### src/rtl/qpsk_integrate_dump_receiver.sv
// qpsk_integrate_dump_receiver
// Integrate-and-dump matched filter for a noisy QPSK I/Q stream. Each symbol
// of 2^SPS_LOG2 samples (aligned by an external sym_sync pulse) is summed, then
// divided by the symbol length and hard-sliced into two bits.
// Optional build macro NOISE_EST_EN adds a noise-variance estimator that
// averages (|avg| - AMP)^2 over 2^EST_LOG2 symbols. Without it, noise_var and
// noise_valid are tied to 0.
module qpsk_integrate_dump_receiver #(
  parameter int SPS_LOG2 = 3,
  parameter int AMP      = 1000,
  parameter int EST_LOG2 = 6
) (
  input  logic        clk,
  input  logic        rst,
  input  logic        in_valid,
  input  logic [15:0] i_in,
  input  logic [15:0] q_in,
  input  logic        sym_sync,
  output logic        out_valid,
  output logic [1:0]  bits,
  output logic [15:0] i_avg,
  output logic [15:0] q_avg,
  output logic [31:0] noise_var,
  output logic        noise_valid
);

  localparam int DATA_W = 16;
  localparam int ACC_W  = DATA_W + SPS_LOG2;
  localparam int PH_W   = SPS_LOG2 + 1;
  localparam int SPS    = 1 << SPS_LOG2;
  localparam logic [PH_W-1:0] PH_LAST = PH_W'(SPS - 1);

  if (SPS_LOG2 < 0 || SPS_LOG2 > 8 || AMP < 1 || AMP > 32767 ||
      EST_LOG2 < 0 || EST_LOG2 > 24) begin : g_param_check
    $error("qpsk_integrate_dump_receiver: parameter out of legal range");
  end

  typedef enum logic {
    WAIT_SYNC = 1'b0,
    RUN       = 1'b1
  } state_t;

  state_t                    state, state_nxt;
  logic signed [ACC_W-1:0]   acc_i_p0, acc_q_p0;
  logic signed [ACC_W-1:0]   acc_i_nxt, acc_q_nxt;
  logic signed [ACC_W-1:0]   base_i, base_q, sum_i, sum_q;
  logic [PH_W-1:0]           phase_p0, phase_nxt, phase_eff;
  logic                      accept, dump;
  logic signed [DATA_W-1:0]  i_s, q_s, avg_i, avg_q;

  assign i_s = i_in;
  assign q_s = q_in;

  // Divide a full symbol sum by SPS with an arithmetic shift; the result always fits DATA_W.
  function automatic logic signed [DATA_W-1:0] avg_fn(input logic signed [ACC_W-1:0] s);
    logic signed [ACC_W-1:0] t;
    t = s >>> SPS_LOG2;
    return DATA_W'(t);
  endfunction

  // State, accumulator and phase registers.
  always_ff @(posedge clk or negedge rst) begin
    if (!rst) begin
      state    <= WAIT_SYNC;
      acc_i_p0 <= '0;
      acc_q_p0 <= '0;
      phase_p0 <= '0;
    end else begin
      state    <= state_nxt;
      acc_i_p0 <= acc_i_nxt;
      acc_q_p0 <= acc_q_nxt;
      phase_p0 <= phase_nxt;
    end
  end

  // Next-state logic: a sync sample restarts the symbol from phase 0 in either
  // state, so the partial sum is dropped and the sync sample may itself dump.
  always_comb begin
    state_nxt = state;
    acc_i_nxt = acc_i_p0;
    acc_q_nxt = acc_q_p0;
    phase_nxt = phase_p0;
    accept    = in_valid && (sym_sync || (state == RUN));
    phase_eff = sym_sync ? '0 : phase_p0;
    base_i    = sym_sync ? ACC_W'(0) : acc_i_p0;
    base_q    = sym_sync ? ACC_W'(0) : acc_q_p0;
    sum_i     = base_i + ACC_W'(i_s);
    sum_q     = base_q + ACC_W'(q_s);
    dump      = accept && (phase_eff == PH_LAST);
    avg_i     = avg_fn(sum_i);
    avg_q     = avg_fn(sum_q);
    if (accept) begin
      state_nxt = RUN;
      if (dump) begin
        acc_i_nxt = '0;
        acc_q_nxt = '0;
        phase_nxt = '0;
      end else begin
        acc_i_nxt = sum_i;
        acc_q_nxt = sum_q;
        phase_nxt = phase_eff + PH_W'(1);
      end
    end
  end

  // ---- stage p1: registered symbol result, one cycle after the last sample ----
  // Output register: pulse out_valid and capture averages/bits on each dump.
  always_ff @(posedge clk or negedge rst) begin
    if (!rst) begin
      out_valid <= 1'b0;
      bits      <= '0;
      i_avg     <= '0;
      q_avg     <= '0;
    end else begin
      out_valid <= dump;
      if (dump) begin
        i_avg <= avg_i;
        q_avg <= avg_q;
        bits  <= {avg_i[DATA_W-1], avg_q[DATA_W-1]};
      end
    end
  end

`ifdef NOISE_EST_EN
  localparam int EACC_W = 32 + EST_LOG2;
  localparam int EN_W   = EST_LOG2 + 1;
  localparam logic [EN_W-1:0] EST_LAST = EN_W'((1 << EST_LOG2) - 1);

  logic [EACC_W-1:0] est_acc, est_sum;
  logic [EN_W-1:0]   est_cnt;
  logic [31:0]       term;

  // Squared distance of one axis from the nominal amplitude; |-32768| is 32768.
  function automatic logic [31:0] err_sq(input logic signed [DATA_W-1:0] a);
    logic signed [16:0] w;
    logic signed [17:0] e;
    logic signed [35:0] p;
    w = 17'(a);
    if (w < 0) w = -w;
    e = 18'(w) - 18'(AMP);
    p = 36'(e) * 36'(e);
    return 32'(p);
  endfunction

  // Window mean, clamped to 32 bits.
  function automatic logic [31:0] sat_fn(input logic [EACC_W-1:0] a);
    logic [EACC_W-1:0] s;
    s = a >> EST_LOG2;
    if (s > EACC_W'(32'hFFFF_FFFF)) return 32'hFFFF_FFFF;
    return 32'(s);
  endfunction

  assign term    = err_sq(avg_i) + err_sq(avg_q);
  assign est_sum = est_acc + EACC_W'(term);

  // Estimator: accumulate one term per dump; publish and restart every 2^EST_LOG2 symbols.
  always_ff @(posedge clk or negedge rst) begin
    if (!rst) begin
      est_acc     <= '0;
      est_cnt     <= '0;
      noise_var   <= '0;
      noise_valid <= 1'b0;
    end else begin
      noise_valid <= 1'b0;
      if (dump) begin
        if (est_cnt == EST_LAST) begin
          noise_var   <= sat_fn(est_sum);
          noise_valid <= 1'b1;
          est_acc     <= '0;
          est_cnt     <= '0;
        end else begin
          est_acc <= est_sum;
          est_cnt <= est_cnt + EN_W'(1);
        end
      end
    end
  end
`else
  assign noise_var   = '0;
  assign noise_valid = 1'b0;
`endif

endmodule

### config.mk
export PLATFORM = asap7
export DESIGN_NAME = qpsk_integrate_dump_receiver
export DESIGN_NICKNAME = d
export VERILOG_FILES = /design/src/rtl/qpsk_integrate_dump_receiver.sv
export SDC_FILE = /design/constraint.sdc
export NUM_CORES = 1
export LEC_CHECK = 0
export ABC_AREA = 1
export BUFFER_PORTS_ARGS = -buffer_cell BUFx2_ASAP7_75t_R
export CORE_ASPECT_RATIO = 0.9
export CORE_MARGIN = 1
export CORE_UTILIZATION = 30
export CORNER = BC
export CTS_CLUSTER_DIAMETER = 8
export CTS_CLUSTER_SIZE = 28
export DETAILED_ROUTE_END_ITERATION = 16
export HOLD_SLACK_MARGIN = 15.0
export PLACE_DENSITY_LB_ADDON = 0.08
export SLEW_MARGIN = 40
export SYNTH_ARGS = -nofsm -noshare
export SYNTH_HDL_FRONTEND = slang
export SYNTH_SLANG_ARGS = --single-unit
export TNS_END_PERCENT = 5
### constraint.sdc
# times in ps, capacitances in fF
create_clock -name clk -period 650 [get_ports clk]
set_clock_uncertainty 20 [all_clocks]
set_input_delay 97.5 -clock clk [delete_from_list [all_inputs] [get_ports clk]]
set_output_delay 97.5 -clock clk [all_outputs]
set_load 2 [all_outputs]
==> results of run 1 <==
==> worst max-delay path, delay by kind of cell <==
kind	cells	cell delay, ps
AND/OR/NAND/NOR	2	38
AO/OA/AOI/OAI	2	69
buffers and inverters	4	185
==> report_power, final <==
group | internal, W | total, W | switching (W)
Sequential | 0.000245 | 0.000286 | 0.0000411
Combinational | 0.000212 | 0.000477 | 0.000265
Clock | 0.0000500 | 0.000112 | 0.0000622
Total | 0.000507 | 0.000876 | 0.000368
==> worst max path at each step <==
stage | to | slack (ps) | depth (start not counted)
floorplan | acc_i_p0[18] | 322 | 13
global placement | q_avg[9] | 203 | 8
detailed placement | q_avg[10] | 196 | 8
CTS | q_avg[10] | 247 | 8
global route | q_avg[10] | 236 | 8
finish | phase_p0[2] | 255 | 8
==> Yosys cell counts (2+ instances only) <==
cell and n:
AND2x2_ASAP7_75t_R 29, AND2x4_ASAP7_75t_R 2, AND3x1_ASAP7_75t_R 5, AO21x1_ASAP7_75t_R 33
AO22x1_ASAP7_75t_R 6, AO22x2_ASAP7_75t_R 2, AO32x1_ASAP7_75t_R 4, AOI21x1_ASAP7_75t_R 59
BUFx12f_ASAP7_75t_R 5, BUFx2_ASAP7_75t_R 45, BUFx3_ASAP7_75t_R 5, DFFASRHQNx1_ASAP7_75t_R 76
FAx1_ASAP7_75t_R 2, INVx1_ASAP7_75t_R 116, INVx2_ASAP7_75t_R 4, MAJx2_ASAP7_75t_R 5
NAND2x1_ASAP7_75t_R 59, NAND2x2_ASAP7_75t_R 4, NAND3x1_ASAP7_75t_R 3, NOR2x1_ASAP7_75t_R 86
NOR2x2_ASAP7_75t_R 11, NOR3x1_ASAP7_75t_R 2, OA21x2_ASAP7_75t_R 10, OAI21x1_ASAP7_75t_R 46
OAI22x1_ASAP7_75t_R 11, OR2x2_ASAP7_75t_R 14, XNOR2x2_ASAP7_75t_R 8, XOR2x1_ASAP7_75t_R 3
XOR2x2_ASAP7_75t_R 43
==> flip-flops by register name, summed over array words and instances (netlist names) <==
name       flops
acc_i_p0      19
acc_q_p0      19
i_avg         16
q_avg         15
phase_p0       4
bits           1
out_valid      1
state          1
==> metal layers <==
layer	part of all wire, %	track usage (%)	up-vias	routed length (um)
M6	0	0	0	0
M2	44	15.29	3242	842
M7	0	0	-	0
M1	-	-	2325	-
M3	48	12.87	200	925
M5	2.5	1.278	0	47
M4	5.0	2.141	58	96
==> kinds of logic (layout without fill, tap and decap cells) <==
logic type / Yosys count / after routing / share of synthesized area, %
xor gates and xnor gates: 55 / 55 / 9.927
DFF: 76 / 76 / 32.21
AOI/OAI and AO/OA: 173 / 173 / 21.91
and+or+nand+nor: 218 / 218 / 23.11
other: 2 / 109 / 0.09780
buffers and inverters: 175 / 211 / 11.56
adders and majority gates: 7 / 7 / 1.190
==> per-stage QoR <==
step / total power [W] / setup slack, ps / cell area, um^2 / hold WS, ps
after floorplan: 0.0006912 / 321.6 / 94.13 / 17.46
after global placement: 0.0007732 / 203.0 / 98.24 / 19.53
after detailed placement: 0.0007742 / 196.1 / 98.24 / 18.99
after CTS: 0.0008870 / 246.8 / 99.80 / 19.54
after global routing: 0.0009157 / 235.7 / 99.80 / 21.70
final: 0.0008757 / 254.7 / 99.80 / 19.97
==> layout make-up <==
class | instances | share of cell area, %
Tie cell | 109 | 4.777
Tap cell | 120 | 3.506
Inverter | 120 | 5.318
Clock inverter | 4 | 0.2922
Multi-Input combinational cell | 453 | 50.33
Timing Repair Buffer | 76 | 5.639
Clock buffer | 11 | 1.271
Sequential cell | 76 | 28.87
==> results.md, run 1 <==
Timing:
- The worst relative slew slack is 56.38%.
- In the finished design, the share of the clock period the worst path needs comes to 60.82%.
- The setup violation total in the final timing report is 0.
- The clock period minus worst slack is 395.3 ps.
- The hold violation count in the final report is 0.
- The slew at the pin closest to its max-slew limit is around 140 ps.
- Setup repair after global routing left no endpoint under its margin.
- Derived from the worst setup path, the maximum achievable clock frequency is 2.530 GHz.
- The number of max-slew violations in the final report is 0.
- The sum of negative setup slack is 0 ps.

Critical path:
- The startpoint of the most critical register-to-register path is state.
- Walking the worst path, the cells encountered are BUFx2 -> INVx2 -> AO21x1 -> INVx1 -> BUFx3 -> NAND2x1 -> AND3x1 -> AO21x1.
- The critical path is of the in2reg type.
- The peak fanout along the critical path is 22.
- The critical path starts at sym_sync.
- The critical path's most frequent cell is AO21x1_ASAP7_75t_R.
- The setup slack of the worst register-to-register path is 353 ps.
- The worst register-to-register path ends at phase_p0[2].
- The worst endpoint required time is between 600 and 700 ps.
- The sort of element at the start of the critical path is an input pin.
- The worst reg2reg path depth is 6.
- The critical path's slowest cell is INVx1_ASAP7_75t_R.
- At the worst endpoint, the arrival time is 409 ps.
- The delay of the slowest cell on the worst path is 65 ps.
- The sort of element at the end of the critical path is a flop.

Yosys:
- The synthesized design devotes to its leading area cell type 32.21% of total area.
- The instance count of the mapped netlist is 706.
- The netlist uses 37 different library cells.
- The Yosys warning count is 1.
- Counting flops with an async set or reset pin after synthesis yields a share of 100.0%.
- The synthesized design spends more area on one cell type than any other, namely DFFASRHQNx1_ASAP7_75t_R.
- Ranked by total cell area, the synthesized netlist is headed by DFFASRHQNx1_ASAP7_75t_R, NOR2x1_ASAP7_75t_R, XOR2x2_ASAP7_75t_R.
- The mapped netlist covers around 89 um^2.
- The sequential cell area fraction in the yosys report is 32.21%.
- The predominant post-synthesis flop cell is DFFASRHQNx1_ASAP7_75t_R.
- A synthesized cell averages ~0.13 um^2.
- The post-synthesis sequential element count is 76.

Clocking:
- The clock insertion delay at the later pin of the skew report is 48 ps.
- The clock root buffer is BUFx4_ASAP7_75t_R.
- The number of gates resized after cts is 0.
- Clock tree synthesis inserted a total of 9 buffers.
- Clock-pin slew was measured on the worst setup and hold paths at 19 ps.
- The clock passes through at most 2 buffers.
- After clock tree synthesis, the setup repair step added 0 buffers.
- The TritonCTS sink count is 76.
- The number of H-tree levels is 3.
- TritonCTS built the clock tree.
- Hold repair after CTS inserted 0 buffers.

Routing:
- Summed over all layers, the routed wires come to 1912 um.
- For this run, design rule violations remaining after detail routing come to 0.
- The number of DRC markers after the initial detailed-route iteration is 101.
- The first detailed-routing pass ran for 4 iterations.
- The count of nets left with antenna violations once routing finished came out at 0.
- The routed layout has 5825 vias.
- Dividing the detail-routed wire length by the instance count gives 1.973 um.
- Using the TritonRoute via totals, the vias-per-cell ratio works out to 6.011.

Place:
- The half-perimeter wire length after detailed placement is ~1600 um.
- Port buffering added 70 buffers.
- The final weighted congestion of routability-driven global placement is 0.5294.
- In this run, placement finished with an instance count of approximately 950.

Power:
- Dividing total power by cell area gives a power density of approximately 8800 nW/um^2.
- IR analysis of the VDD net gives a maximum drop of 1.551 mV.
- In this run the static leakage power is 52.19 nW.

Min path:
- Counting instances, the worst hold path has a depth of 1.
- The endpoint with the worst hold slack is state.
- In this run the most critical hold path is launched from state.
- The min-delay analysis places its worst path in the category reg2reg.

Final layout:
- Leaving out fill and tap cells, the most frequent cells in the layout are INVx1_ASAP7_75t_R, NOR2x1_ASAP7_75t_R, DFFASRHQNx1_ASAP7_75t_R, TIEHIx1_ASAP7_75t_R, BUFx2_ASAP7_75t_R.
- The area growth from synthesis to layout is 11.57%.
- The multi-input combinational cells in the finished layout cover a total of 50.23 um^2.
- The most common library cell in the layout ignoring fill and taps is INVx1_ASAP7_75t_R.
- The post-route netlist has 26.62% of its cells at a drive strength greater than 1.
- The sequential cells in the finished layout cover a total of 28.81 um^2.
- For this run, the share of the core covered by cells in the final layout is roughly 34%.
- The total inserted antenna cells is 0.
- The net count of the finished layout is 883.
- Excluding fillers, the count of instances in the completed layout stands at a little under 1000.
- The total of fill cells in the finished design is 1504.

Floorplan:
- The number of rows created at floorplan is 60.
- The width of the die is 20.20 um.
- The floorplan die area is 371.3 um^2.
- For this configuration, the core starts out at a cell density of between 30 and 40%.
- The number of I/O pins is around 100.
- The core region is roughly 300 um^2.
- The chip height is 18.38 um.

Global route:
- The first global-routing pass estimated 3034 um of wire.
- The global-route congestion overflow total is 0.
- The maximum number of pins on one net before global-route repair is 47.
- The via count of the first global-routing pass was 5663.
- Across every metal layer, demand over resource in global routing totals 6.468%.

Job:
- Across the run, the number of max-cap violations was 0.

Status:
- The flow ran to the end, and the final reports show no timing, DRC or antenna violations.
Note: power is estimated with default switching activity, not from simulation.
==> run 2, diff against run 1 <==
==> constraint.sdc (replaced) <==
# times in ps, capacitances in fF
create_clock -name clk -period 400 [get_ports clk]
set_clock_uncertainty 20 [all_clocks]
set_input_delay 60 -clock clk [delete_from_list [all_inputs] [get_ports clk]]
set_output_delay 60 -clock clk [all_outputs]
set_load 2 [all_outputs]
==> run 2 against run 1 <==
Against the previous run: non-clock buffer count grew 10; critical path depth grew 4; total power grew 65%; register-to-register slack lost 220 ps; count of clock-buffer cells in the layout grew 2; setup slack lost 140 ps; sequential power grew 62%; first-iteration DRC count grew 3.0%; clock power grew 87%; critical endpoint is now acc_i_p0[18].
==> results.md, run 2 (synthesis results as in run 1) <==
Status:
- The flow ran to the end, and the final reports show no timing, DRC or antenna violations.

Critical path:
- The worst reg2reg path depth is 10.
- The peak fanout along the critical path is 19.
- The critical path's slowest cell is BUFx6f_ASAP7_75t_R.
- STA classifies the critical path startpoint as an input pin.
- The setup slack of the worst register-to-register path is 136 ps.
- On the worst path, the slowest cell contributes a delay of 29 ps.
- The type of the worst setup path is in2reg.
- The sort of element at the end of the critical path is a flop.
- For the worst setup path, the data required time is 413 ps.
- Walking the worst path, the cells encountered are BUFx2 -> BUFx6f -> INVx2 -> AO21x1 -> NAND2x1 -> NOR2x2 -> NAND2x1 -> AND2x2 -> OAI21x1 -> AOI21x1 -> XOR2x2 -> OAI21x1.
- The data arrival time at the worst-slack endpoint is around 300 ps.

Timing:
- The share of the clock period used by the worst path is a little over 70%.
- In the final timing run, aggregate negative setup slack is 0 ps.
- The fmax is between 3 and 4 GHz.
- The setup violation total in the final timing report is 0.
- The number of max-slew violations in the final report is 0.
- Setup repair after global routing left no endpoint under its margin.
- The worst hold slack after final layout is 19.95 ps.
- The slew at the pin closest to its max-slew limit is 107.9 ps.
- The worst relative slew slack is approximately 66%.
- The clock period minus worst slack is 285.2 ps.
- The hold violation count in the final report was 0.

Global route:
- The total global routing track utilization is roughly 6.4%.
- The first global-routing pass estimated 2995 um of wire.
- The maximum number of pins on one net before global-route repair is between 50 and 60.
- The global-route congestion overflow total is 0.
- The via count of the first global-routing pass was 5676.

Clocking:
- After clock tree synthesis, the setup repair step added 0 buffers.
- The TritonCTS clock tree is done.
- For the worst-skew pair, the clock arrives at the later sink with an insertion delay of 49 ps.
- In this run the deepest clock path goes through 2 buffers.
- The H-tree generated during clock tree synthesis spans 3 levels.
- Clock tree synthesis found a total of 76 sinks.
- In this run, post-CTS hold repair placed 5 buffers.
- The clock root buffer is BUFx4_ASAP7_75t_R.
- In this run, CTS created clock tree buffers numbering 9.
- After clock tree synthesis, the clock-pin slew on the worst setup and hold paths is 19 ps.
- Once the clock tree was built, the resizer swapped 0 gates to a different size.

Final layout:
- The ratio of cells with drive above 1 in the final layout is 27.56%.
- The final layout contains 893 nets.
- Cells fill 34.38% of the core in the end.
- In the final layout, flip-flops and latches occupy 28.81 um^2.
- The largest registers in the layout are acc_i_p0 x19, acc_q_p0 x19, i_avg x16.
- Leaving out fill and tap cells, the most frequent cell in the layout is INVx1_ASAP7_75t_R.
- The library cells used most frequently in the layout, excluding fill and tap cells, are INVx1_ASAP7_75t_R, NOR2x1_ASAP7_75t_R, DFFASRHQNx1_ASAP7_75t_R, TIEHIx1_ASAP7_75t_R, BUFx2_ASAP7_75t_R.
- The repair_antennas step left the layout with diodes totalling 0.
- Compared with the post-synthesis result, the final layout area differs by 12.99%.
- The multi-input combinational cells in the finished layout cover a total of 50.23 um^2.
- The layout has 1500 filler cells.

Min path:
- The hold path depth is 1.
- The path class of the tightest hold or removal check is reg2reg.

Job:
- Max-cap violations in this run came to 0.

Floorplan:
- The effective utilization at floorplan is 30.43%.
- The floorplan die area is 371.3 um^2.
- The number of I/O pins is approximately 100.
- The chip height is 18.38 um.
- After floorplanning, the core was sized to cover 293.9 um^2.
- From left edge to right edge, the die measures 20.20 um.
- The floorplan has 60 rows.

Power:
- In this run the power density over the cells is 14280 nW/um^2.
- The analysis attributes to cell leakage a power of 53.33 nW.
- The peak supply drop is 2.284 mV.

Place:
- The congestion estimate from routability-driven global placement came to ~0.55.
- The count of buffers from port buffering is 70.
- The HPWL after detailed placement is approximately 1500 um.

Routing:
- The average wire per cell in the routed design is 1.949 um.
- Detailed routing inserted a total of between 5000 and 6000 vias.
- The number of detailed-route iterations in the first pass is 4.
- The number of DRC markers after the initial detailed-route iteration is about 100.
- Wires add up to 1910 um.
- The via density per instance is 6.035.
- The detail route stage leaves a number of antenna-violating nets equal to 0.
- The number of remaining DRC errors is 0.
==> run 2: changes by cell type in the layout (fill, tap and decap cells not counted), sizes merged <==
cell	change
BUF	+12
INV	-1
==> run 2: path summary, 6_finish.rpt <==
path	end	from
worst max-delay path	acc_i_p0[18]	sym_sync
worst min-delay path	state	state
worst max register to register	acc_q_p0[16]	acc_q_p0[0]
worst min register to register	state	state
max in group asynchronous	acc_q_p0[6]	rst
min in group asynchronous	acc_i_p0[11]	rst
==> run 2: layout make-up <==
cell class / count / area share, %
Timing Repair Buffer: 86 / 6.593
Inverter: 120 / 5.251
Clock buffer: 13 / 1.558
Clock inverter: 3 / 0.2164
Multi-Input combinational cell: 453 / 49.70
Tap cell: 120 / 3.462
Tie cell: 109 / 4.717
Sequential cell: 76 / 28.51
==> run 2: critical path, delay by kind of cell <==
kind,cells,cell delay [ps]
XOR/XNOR,1,23
AND/OR/NAND/NOR,4,63
buffers and inverters,3,79
AO/OA/AOI/OAI,4,59
==> run 2: per-layer routing <==
layer | part of all wire (%) | track usage (%) | wire length, um
M2 | 46 | 16.26 | 886
M6 | 0 | 0 | 0
M4 | 6.2 | 1.931 | 119
M7 | 0 | 0 | 0
M5 | 2.7 | 1.388 | 51
M3 | 45 | 11.80 | 852
==> run 2: through the flow <==
step           instance area (um^2)  power [W]  cells  setup slack, ps
2_1_floorplan                 94.13   0.001123    813            109.1
3_3_place_gp                  98.91   0.001246    959            68.97
3_5_place_dp                  98.91   0.001247    959            64.89
4_1_cts                       101.1   0.001461    980            115.8
5_1_grt                       101.1   0.001508    980            103.2
6_report                      101.1   0.001443    980            114.8
==> run 2: report_power, final <==
part / switching, W / leakage [nW] / internal [W]
Clock: 0.000109 / 1.41 / 0.0000999
Sequential: 0.0000648 / 8.73 / 0.000398
Combinational: 0.000425 / 43.2 / 0.000346
Total: 0.000599 / 53.3 / 0.000844
